### config.mk
export PLATFORM = ihp-sg13g2
export DESIGN_NAME = branch_sequencer
export DESIGN_NICKNAME = d
export VERILOG_FILES = /design/src/rtl/branch_sequencer.sv
export SDC_FILE = /design/constraint.sdc
export NUM_CORES = 1
export LEC_CHECK = 0
export BUFFER_PORTS_ARGS = -buffer_cell sg13g2_buf_2
export CORE_ASPECT_RATIO = 0.7
export CORE_MARGIN = 20
export CORE_UTILIZATION = 55
export CTS_CLUSTER_DIAMETER = 60
export CTS_CLUSTER_SIZE = 5
export DETAILED_ROUTE_END_ITERATION = 10
export PLACE_DENSITY = 0.91
export SETUP_SLACK_MARGIN = 0.02
export SYNTH_ARGS = -nofsm -noshare
export SYNTH_HDL_FRONTEND = slang
export SYNTH_SLANG_ARGS = --single-unit
### constraint.sdc
create_clock -name Clock -period 2.5 [get_ports Clock]
set_clock_uncertainty 0.1 [all_clocks]
set_input_delay 0.5 -clock Clock [delete_from_list [all_inputs] [get_ports Clock]]
set_output_delay 0.5 -clock Clock [all_outputs]
set_load 0.02 [all_outputs]
### src/rtl/branch_sequencer.sv
// Purpose: sequences the T3..T6 control steps of a conditional branch and keeps branch/taken statistics.
// Latency: strobes in cycles 1..4 after the accepting edge, done in cycle 5, ready again in cycle 6; illegal opcode done in cycle 1.
// Backpressure: none; start is only sampled in IDLE and is dropped otherwise, abort cancels an active sequence.
module branch_sequencer #(
  parameter logic [4:0] BR_OPCODE = 5'b10010
) (
  input  logic        Clock,
  input  logic        Clear,
  input  logic        start,
  input  logic        abort,
  input  logic [31:0] IR,
  input  logic        CON,
  output logic        busy,
  output logic        done,
  output logic        illegal,
  output logic        taken,
  output logic [3:0]  C2_out,
  output logic        Gra,
  output logic        Rout,
  output logic        CONin,
  output logic        PCout,
  output logic        Yin,
  output logic        Cout,
  output logic        ADD,
  output logic        Zin,
  output logic        Zlowout,
  output logic        PCin,
  output logic [15:0] branch_count,
  output logic [15:0] taken_count
);

  typedef enum logic [2:0] {
    S_IDLE,
    S_T3,
    S_T4,
    S_T5,
    S_T6,
    S_DONE,
    S_ERR
  } state_t;

  state_t state;

  // Only the opcode and C2 fields matter here; the rest of IR is carried for the datapath.
  logic ir_unused;
  assign ir_unused = ^{IR[26:23], IR[18:0]};

  // Sequence state, latched instruction fields, status flags and saturating statistics.
  always_ff @(posedge Clock) begin
    if (Clear) begin
      state        <= S_IDLE;
      illegal      <= 1'b0;
      taken        <= 1'b0;
      C2_out       <= 4'h0;
      branch_count <= 16'h0000;
      taken_count  <= 16'h0000;
    end else begin
      case (state)
        S_IDLE: begin
          // start outranks abort here; abort has nothing to cancel in IDLE
          if (start) begin
            if (IR[31:27] == BR_OPCODE) begin
              state   <= S_T3;
              C2_out  <= IR[22:19];
              illegal <= 1'b0;
              taken   <= 1'b0;
            end else begin
              state   <= S_ERR;
              illegal <= 1'b1;
            end
          end
        end
        S_T3: state <= abort ? S_IDLE : S_T4;
        S_T4: state <= abort ? S_IDLE : S_T5;
        S_T5: state <= abort ? S_IDLE : S_T6;
        S_T6: begin
          if (abort) begin
            // a cancelled branch must not be counted nor change the taken flag
            state <= S_IDLE;
          end else begin
            state <= S_DONE;
            taken <= CON;
            if (branch_count != 16'hFFFF) begin
              branch_count <= branch_count + 16'd1;
            end
            if (CON && (taken_count != 16'hFFFF)) begin
              taken_count <= taken_count + 16'd1;
            end
          end
        end
        S_DONE:  state <= S_IDLE;
        S_ERR:   state <= S_IDLE;
        default: state <= S_IDLE;
      endcase
    end
  end

  // Moore decode of the step strobes; abort blanks every strobe in the cycle it is seen.
  always_comb begin
    busy    = (state != S_IDLE);
    done    = (state == S_DONE) || (state == S_ERR);
    Gra     = 1'b0;
    Rout    = 1'b0;
    CONin   = 1'b0;
    PCout   = 1'b0;
    Yin     = 1'b0;
    Cout    = 1'b0;
    ADD     = 1'b0;
    Zin     = 1'b0;
    Zlowout = 1'b0;
    PCin    = 1'b0;
    if (!abort) begin
      case (state)
        S_T3: begin
          Gra   = 1'b1;
          Rout  = 1'b1;
          CONin = 1'b1;
        end
        S_T4: begin
          PCout = 1'b1;
          Yin   = 1'b1;
        end
        S_T5: begin
          Cout = 1'b1;
          ADD  = 1'b1;
          Zin  = 1'b1;
        end
        S_T6: begin
          Zlowout = 1'b1;
          PCin    = CON;
        end
        default: ;
      endcase
    end
  end

endmodule

### After elaboration in Yosys (flattened, before gate mapping)

Index checks and enable logic that the tools add are counted.
W data, S select, Z words.

* $add $sub $neg: 2
* equality and inequality tests: 12
* mux-type cells: 22
* bitwise gates (word level): 1
* reductions and logical operators: 10

Operator list (number)
* $add A16 B1 Y16 const B: 2
* $ne A16 B16 Y1 const B: 2
* $pmux W3 S5: 1
* $mux W1: 14
* $mux W3: 4
* $eq A3 B3 Y1 const B: 3
* $reduce_and A3 Y1: 3
* $eq A3 B2 Y1 const B: 2
* $ne A2 B2 Y1 const B: 3
* $eq A5 B5 Y1 const B: 1
* $mux W2: 2
* $reduce_and A4 Y1: 1
* $eq A3 B1 Y1 const B: 1
* $logic_not A3 Y1: 1
* $reduce_bool A3 Y1: 1
* $pmux W1 S2: 1
* $reduce_and A2 Y1: 1
* $reduce_bool A2 Y1: 1
* $logic_and A1 B1 Y1: 1
* $logic_or A1 B1 Y1: 1
* $not A1 Y1: 1

* register bits: 41
* input port bits: 37
* output and inout port bits: 50

### Depth between registers and ports, before layout

Gate-level depths: netlist of run 1.

* word-level depth: 4
* mapped depth: 6
* mapped depth without buffers: 5

### Worst setup path after synthesis of run 1

Ideal clock, no wire load.

* kind: input -> output
* start point: input abort
* end point: output Yin
* arrival time: 1111 ps
* required time: 1900 ps
* slack: 789 ps
* stages: 2
* buffers on the path: 1
* cell sequence: nor4_1 buf_1

* cells in the longest elaborated chain, start to end: 1

Ends and longest elaborated chain
* from (decl): line 10 `input logic abort,`
* $mux W1: line 112 `if (!abort) begin`
* to (decl): line 22 `output logic Yin,`

Every way passes these cells.

### Final worst setup path of run 1

* start point: register state[0]
* end point: output PCin

* cells in the longest elaborated chain, start to end: 3

Ends and longest elaborated chain
* from (decl): line 42 `state_t state;`
* from (signal assigned): line 73 `S_T3: state <= abort ? S_IDLE : S_T4;`
* from (signal assigned): line 74 `S_T4: state <= abort ? S_IDLE : S_T5;`
* from (signal assigned): line 75 `S_T5: state <= abort ? S_IDLE : S_T6;`
* $eq A3 B3 Y1: line 113 `case (state)`
* $mux W1: line 113
* $mux W1: line 112
* to (decl): line 27 `output logic PCin,`

Every way passes these cells.

==> results_dict.tcl, run 1 <==
set metrics [dict create \
    status "finished clean" \
    irDropWorstVdd_mv 2.425 \
    stdcell_area_sq_mm 0.005258 \
    max_clock_freq_mhz 519.7 \
    drt_iter0_drc 127 \
    cp-end-kind "primary output" \
    syn_area_sq_mm 0.004244 \
    crit_type "register to primary output" \
    coreArea_sq_mm 0.007120 \
    dieHeight_microns 113.5 \
    powerDensity_mw_per_mm2 273.4 \
    yosys-top-cells-area "dfrbpq_1 (47%), a21oi_1 (4.7%), nand4_1 (4.6%)" \
    tapCellCount 0 \
    ys_ff_latch 41 \
    whs_path_depth 2 \
    cp_data_required_time_ps 1900 \
    slew_viol_final 0 \
    cts_hold_buffers 0 \
    crit_slowest_cell "nand3_1" \
    antenna_found_initial 0 \
    synthCells 274 \
    synth_top_area_share_pct 47.33 \
    grt_pass1_vias 2351 \
    portBuffers 63 \
    drive_gt1_share_pct 19.44 \
    insertion_delay_ps 230 \
    cp_cell_sequence "nor2_1 -> nand3_1 -> inv_2 -> buf_2" \
    grt_pass1_wl_microns 14100 \
    cts_post_setup_buffers_inserted 0 \
    synth.largest_area_cell "dfrbpq_1" \
    fill_cells 317 \
    critical_path.top_delay_family "simple AND/OR/NAND/NOR gates" \
    cts_num_sinks 41 \
    routedWlPerCell_microns 22.67 \
    layout_common_cells "buf_2 (63), dfrbpq_1 (41), tiehi (41), inv_1 (26), nor2_1 (23)" \
    grt_use_metal2_pct 18.74 \
    slew_headroom_pct 84.65 \
    cts_max_path_buffers 2 \
    startpoint_type "register" \
    yosysSeqAreaShare_pct 47.33 \
    leakage_uw 0.1438 \
    cp_max_fo 7 \
    synth-main-ff-cell "dfrbpq_1" \
    cp.depth 4 \
    placed_cell_area_sq_mm 0.005089 \
    h-tree-depth 3 \
    firstDrtPassIters 4 \
    yosysWarnings 1 \
    cts_root_buf "buf_4" \
    overflow 0 \
    initial_utilization_pct 59.61 \
    setup_viol 0 \
    drt-total-wl_microns 8864 \
    ant_nets 0 \
    synth_cell_types 29 \
    drc 0 \
    die_w_microns 145.0 \
    tightest_slew_ps 385.0 \
    cts_tree "built" \
    syn2layout_area_growth_pct 23.90 \
    grt_max_degree 9 \
    rsz0062_at_grt "false" \
    critical_path.max_stage_delay_ps 330 \
    routed_via_density 5.870 \
    cts_resized 0 \
    cts_buffers 9 \
    grtUsageTotal_pct 7.550 \
    clk_pin_slew_worst_paths_ps 40 \
    use_metal3_pct 12.30 \
    finalSetupTns_ps 0 \
    cap_violations 0 \
    final_min_period_over_clock_period_pct 76.96 \
    post-route-min-period_ps 1924 \
    hold_viol 0 \
    dieArea_sq_mm 0.01646 \
    hp-class "register to register" \
    use_metal4_pct 0.08824 \
    drv_fanout 0 \
    r2r_cells 5 \
    place_congestion 0.5772 \
    nets 423 \
    vias 2295 \
    rows 18 \
    grt_busiest_layer "Metal2" \
    io_pins 87 \
    final_common_cell "buf_2" \
    total_power_uw 1437 \
    dp_hpwl_microns 7020 \
    arrival_ps 1320 \
    cp_num_buf_inv 2 \
    syn_area_per_cell_sq_um 15.49 \
    insertedDiodeCount 0 \
]
## worst paths after layout
kind,startpoint,end,slack (ps)
setup reg to reg,state[0],branch_count[9],780
setup / recovery,state[0],PCin,580
hold / removal,taken,taken,200
hold reg to reg,taken,taken,200
## logic make-up after synthesis
logic type,share of synthesized area [%]
multiplexers,3.891
other,0.1710
XOR/XNOR,0.3420
AND/OR/NAND/NOR,32.02
flip-flops,47.33
AO/OA/AOI/OAI,10.86
buffers and inverters,5.387
## layer usage
layer | vias up | wire, microns
Metal1 | 1218 | -
Metal2 | 1026 | 4532
Metal3 | 49 | 4111
Metal4 | 2 | 215
Metal5 | - | 5
## Yosys cell counts (2+ instances only)
library cell and count:
buf_1 15, and2_1 10, and4_1 7, nand2_1 12, nand3_1 18, nor3_1 14
a22oi_1 2, a21oi_1 22, inv_1 19, a221oi_1 9, nor2_1 23, or2_1 2
o21ai_1 12, nand4_1 18, nor2b_1 11, dfrbpq_1 41, nand2b_1 3, or3_1 3
nor4_1 10, mux2_1 8, and3_1 7
## sequential cells by signal (all words and copies together), names as in the netlist
register      cells
state             3
C2_out            4
taken             1
illegal           1
taken_count      16
branch_count     16
## layout make-up
class | count | area, sq um | share of cell area (%)
Sequential cell | 41 | 2009 | 38.20
Multi-Input combinational cell | 196 | 1999 | 38.03
Timing Repair Buffer | 77 | 673.1 | 12.80
Tie cell | 41 | 297.6 | 5.659
Clock buffer | 9 | 130.6 | 2.484
Inverter | 20 | 110.7 | 2.105
Clock inverter | 7 | 38.10 | 0.7246
## tightest hold or removal path: stages, from the launching register on
cell	delay, ps
dfrbpq_1	180
nand2_1	40
o21ai_1	50
## where the power goes
group          internal (uW)  total [uW]  switching, uW
registers                925         949           24.6
logic                   64.9         197            132
clock network            141         291            151
total                   1130        1440            307
## per-stage QoR
step	utilization, %	setup slack (ps)	hold slack, ps	cells
detailed placement	71.48	602.0	192.0	375
finish	73.85	576.0	204.8	391
floorplan	-	789.1	232.5	314
CTS	73.85	573.4	205.2	391
global placement	71.48	636.4	184.8	375
global route	73.85	454.8	231.4	391
Note: power is estimated with default switching activity, not from simulation.
==> inputs of run 2 (changes only) <==
- CORE_UTILIZATION: 55 -> 52
- PLACE_DENSITY: 0.91 -> 0.87
- clock period: 2.5 -> 1.8 ns (I/O delays scaled with it)
==> run 2 against run 1 <==
Worst hold slack got worse by 2.3 ps. Die area increased by 3.9%. Worst setup slack got worse by 420 ps. Via count increased by 2.2%. Flip-flop and latch count unchanged.
==> results_dict.tcl, run 2 (synthesis gave the netlist of run 1 again) <==
set metrics [dict create \
    dieArea_sq_mm 0.01710 \
    top_regs "branch_count x16, taken_count x16, C2_out x4" \
    rows 19 \
    wl_metal2_microns 4481 \
    die_w_microns 148.0 \
    tightest_slew_ps 371.3 \
    finalSetupTns_ps 0 \
    grt_pass1_wl_microns 14850 \
    insertedDiodeCount 0 \
    overflow 0 \
    dieHeight_microns 115.6 \
    crit_type "register to primary output" \
    cts_root_buf "buf_4" \
    irDropWorstVdd_mv 3.436 \
    nets 430 \
    total_power_uw 2004 \
    drive_gt1_share_pct 19.10 \
    insertion_delay_ps 230 \
    syn2layout_area_growth_pct 25.10 \
    cts_num_sinks 41 \
    min_from "taken" \
    wl_metal3_microns 4371 \
    stdcell_area_sq_mm 0.005309 \
    grtUsageTotal_pct 7.503 \
    place_inst 382 \
    post-route-min-period_ps 1647 \
    ant_nets 0 \
    slew_viol_final 0 \
    routed_via_density 5.892 \
    cp_data_required_time_ps 1340 \
    drt_iter0_drc 115 \
    portBuffers 63 \
    coreArea_sq_mm 0.007722 \
    cts_post_setup_buffers_inserted 0 \
    antenna_found_initial 0 \
    place_congestion 0.5729 \
    arrival_ps 1190 \
    cts_hold_buffers 0 \
    grt_max_degree 9 \
    crit_start "state[2]" \
    timing.hold.ws_ps 202.5 \
    max_clock_freq_mhz 607.2 \
    vias 2345 \
    hp-class "register to register" \
    fill_cells 385 \
    r2r_cells 5 \
    crit_end "Zlowout" \
    cp-end-kind "primary output" \
    tapCellCount 0 \
    placed_cell_area_sq_mm 0.005140 \
    dp_hpwl_microns 7369 \
    hold_viol 0 \
    final_common_cell "buf_2" \
    drv_fanout 0 \
    setup_viol 0 \
    final_min_period_over_clock_period_pct 91.49 \
    rsz0062_at_grt "false" \
    initial_utilization_pct 54.96 \
    cp_max_fo 7 \
    reg2reg_setup_slack_ps 320 \
    powerDensity_mw_per_mm2 377.4 \
    drt-total-wl_microns 9222 \
    drc 0 \
    firstDrtPassIters 4 \
    cts_buffers 9 \
    routedWlPerCell_microns 23.17 \
    startpoint_type "register" \
    cap_violations 0 \
    cts_resized 0 \
    layout_common_cells "buf_2 (63), dfrbpq_1 (41), tiehi (41), inv_1 (26), nor2_1 (23)" \
    cts_tree "built" \
    h-tree-depth 3 \
    io_pins 87 \
    stdcell_count 398 \
    rr_startpoint "state[2]" \
    leakage_uw 0.1726 \
    route.metal4.wl_microns 369 \
    slew_headroom_pct 85.19 \
    cts_max_path_buffers 2 \
    grt_pass1_vias 2362 \
    rr_endpoint "branch_count[12]" \
    clk_pin_slew_worst_paths_ps 50 \
    status "finished clean" \
]
## run 2: cell types whose count changed in the layout (fill, tap and decap cells not counted)
cell / change
buf_1: +7
## run 2: critical path, stage by stage (launching register included)
cell	delay, ps
dfrbpq_1	250
nor2b_1	280
nand2_1	230
inv_1	80
buf_2	110
## run 2: worst min path at each step
stage                     slack (ps)  cells past startpoint        end
after detailed placement         190                      2      taken
after CTS                        200                      3  C2_out[1]
after floorplan                  230                      2      taken
after global placement           180                      2      taken
after global routing             190                      3  C2_out[1]
final                            200                      2      taken
## run 2: report_power, final
group | switching (uW) | internal, uW | total [uW]
Clock | 213 | 195 | 409
Sequential | 33.1 | 1280 | 1320
Combinational | 184 | 93.5 | 277
Total | 431 | 1570 | 2000
## run 2: metrics by stage
stage | worst slack, ps | util [%]
after floorplan | 369.1 | -
after global placement | 235.8 | 66.56
after detailed placement | 218.2 | 66.56
after CTS | 146.7 | 68.75
after global routing | 50.24 | 68.75
final | 153.2 | 68.75
## run 2: cell type report
class | count | area [sq um] | area share (%)
Tie cell | 41 | 297.6 | 5.605
Sequential cell | 41 | 2009 | 37.83
Clock buffer | 9 | 130.6 | 2.461
Multi-Input combinational cell | 196 | 1999 | 37.66
Clock inverter | 7 | 38.10 | 0.7177
Inverter | 20 | 110.7 | 2.085
Timing Repair Buffer | 84 | 723.9 | 13.64
## run 2: layer usage
layer,vias up,part of all wire [%],global-route usage [%]
Metal1,1230,-,-
Metal2,1044,49,18.22
Metal3,71,47,12.35
Metal4,0,4.0,0.07968
Metal5,-,0,0
==> inputs of run 3 (changes only) <==
- CORE_ASPECT_RATIO: 0.7 -> 1.4
==> run 3 against run 2 <==
Combinational power down 2%. Power about the same. Design area down 0.34%. Via count down 4.3%. Core utilization down 0.40 points. Maximum frequency down 0.17%. Non-clock buffer count down 3. First-iteration DRC count up 63%. Final cell count down 0.75%. Count of clock-buffer cells in the layout unchanged. Critical path depth unchanged. Clock power up 1%. Critical path type unchanged.
==> results_dict.tcl, run 3 (synthesis gave the netlist of run 1 again) <==
set metrics [dict create \
    status "finished clean" \
    route.metal4.wl_microns 187 \
    ant_nets 0 \
    leakage_uw 0.1759 \
    r2r_cells 5 \
    grt_pass1_wl_microns 14110 \
    portBuffers 63 \
    coreArea_sq_mm 0.007740 \
    tightest_slew_ps 391.7 \
    cts_hold_buffers 0 \
    cts_max_path_buffers 2 \
    grt_pass1_vias 2202 \
    max_clock_freq_mhz 606.2 \
    final_common_cell "buf_2" \
    routedWlPerCell_microns 22.21 \
    routed_via_density 5.684 \
    final_min_period_over_clock_period_pct 91.65 \
    fin_util_pct 68.35 \
    drt_iter0_drc 187 \
    drt-total-wl_microns 8771 \
    cts_buffers 9 \
    nets 427 \
    powerDensity_mw_per_mm2 378.9 \
    clk_pin_slew_worst_paths_ps 50 \
    rr_endpoint "taken_count[0]" \
    tapCellCount 0 \
    timing.final.ws_setup_ps 150.4 \
    cts_resized 0 \
    whs_path_depth 2 \
    startpoint_type "register" \
    cp_data_required_time_ps 1340 \
    antenna_found_initial 0 \
    slew_headroom_pct 84.38 \
    drc 0 \
    hold_viol 0 \
    arrival_ps 1190 \
    h-tree-depth 3 \
    top_regs "branch_count x16, taken_count x16, C2_out x4" \
    hp-class "input pin to register" \
    rows 27 \
    overflow 0 \
    setup_viol 0 \
    insertion_delay_ps 230 \
    crit_start "state[2]" \
    cts_num_sinks 41 \
    cp_max_fo 7 \
    rr_startpoint "taken_count[7]" \
    min_from "Clear" \
    io_pins 87 \
    firstDrtPassIters 4 \
    cts_tree "built" \
    dieArea_sq_mm 0.01709 \
    cp-end-kind "primary output" \
    cts_post_setup_buffers_inserted 0 \
    finalSetupTns_ps 0 \
    syn2layout_area_growth_pct 24.67 \
    irDropWorstVdd_mv 4.603 \
    post-route-min-period_ps 1650 \
    grtUsageTotal_pct 7.352 \
    layout_common_cells "buf_2 (63), dfrbpq_1 (41), tiehi (41), inv_1 (26)" \
    initial_utilization_pct 54.83 \
    cts_root_buf "buf_4" \
    slew_viol_final 0 \
    total_power_uw 2005 \
    place_congestion 0.5524 \
    dp_hpwl_microns 6942 \
    crit_type "register to primary output" \
    drive_gt1_share_pct 19.49 \
    reg2reg_setup_slack_ps 370 \
    pre_cts_ws_ps 225.1 \
    wl_metal2_microns 5165 \
    dieHeight_microns 146.9 \
    die_w_microns 116.4 \
    drv_fanout 0 \
    wl_metal3_microns 3418 \
    vias 2245 \
    insertedDiodeCount 0 \
    cap_violations 0 \
    rsz0062_at_grt "false" \
    grt_max_degree 9 \
    min_to "branch_count[0]" \
]
[run 3: changes by cell type in the layout (fill, tap and decap cells not counted)]
| cell | change |
|---|---|
| nor2_1 | -1 |
| buf_1 | -3 |
| nor2_2 | +1 |
[run 3: where the power goes]
group	total, uW	switching [uW]	internal [uW]
clock	415	219	195
combinational	272	181	91.5
sequential	1320	33.7	1280
[run 3: worst max path at each step]
stage	slack [ps]	to
2_1_floorplan	370	Yin
3_3_place_gp	270	Zlowout
3_5_place_dp	230	branch_count[8]
4_1_cts	110	Zlowout
5_1_grt	40	Zlowout
6_report	150	Zlowout
[run 3: area by class of cell]
class	instances	area, sq um
Clock buffer	9	130.6
Tie cell	41	297.6
Inverter	20	110.7
Sequential cell	41	2009
Clock inverter	7	38.10
Multi-Input combinational cell	196	2003
Timing Repair Buffer	81	702.2
Fill cell	396	2449
[run 3: critical path, cell delays in order (launching register included)]
cell	delay, ps
dfrbpq_1	240
nor2b_1	260
nand2_1	210
inv_1	120
buf_2	130
[run 3: per-layer routing]
layer   share of wire, %  track usage, %
Metal2                59           21.42
Metal3                39           9.595
Metal4               2.1               0
Metal5                 0               0
[run 3: stage by stage]
step	instance area (sq um)	hold WS, ps	cells
floorplan	4534	232.5	314
global placement	5118	188.4	379
detailed placement	5118	195.6	379
CTS	5287	186.1	395
global route	5291	186.2	395
finish	5291	195.4	395
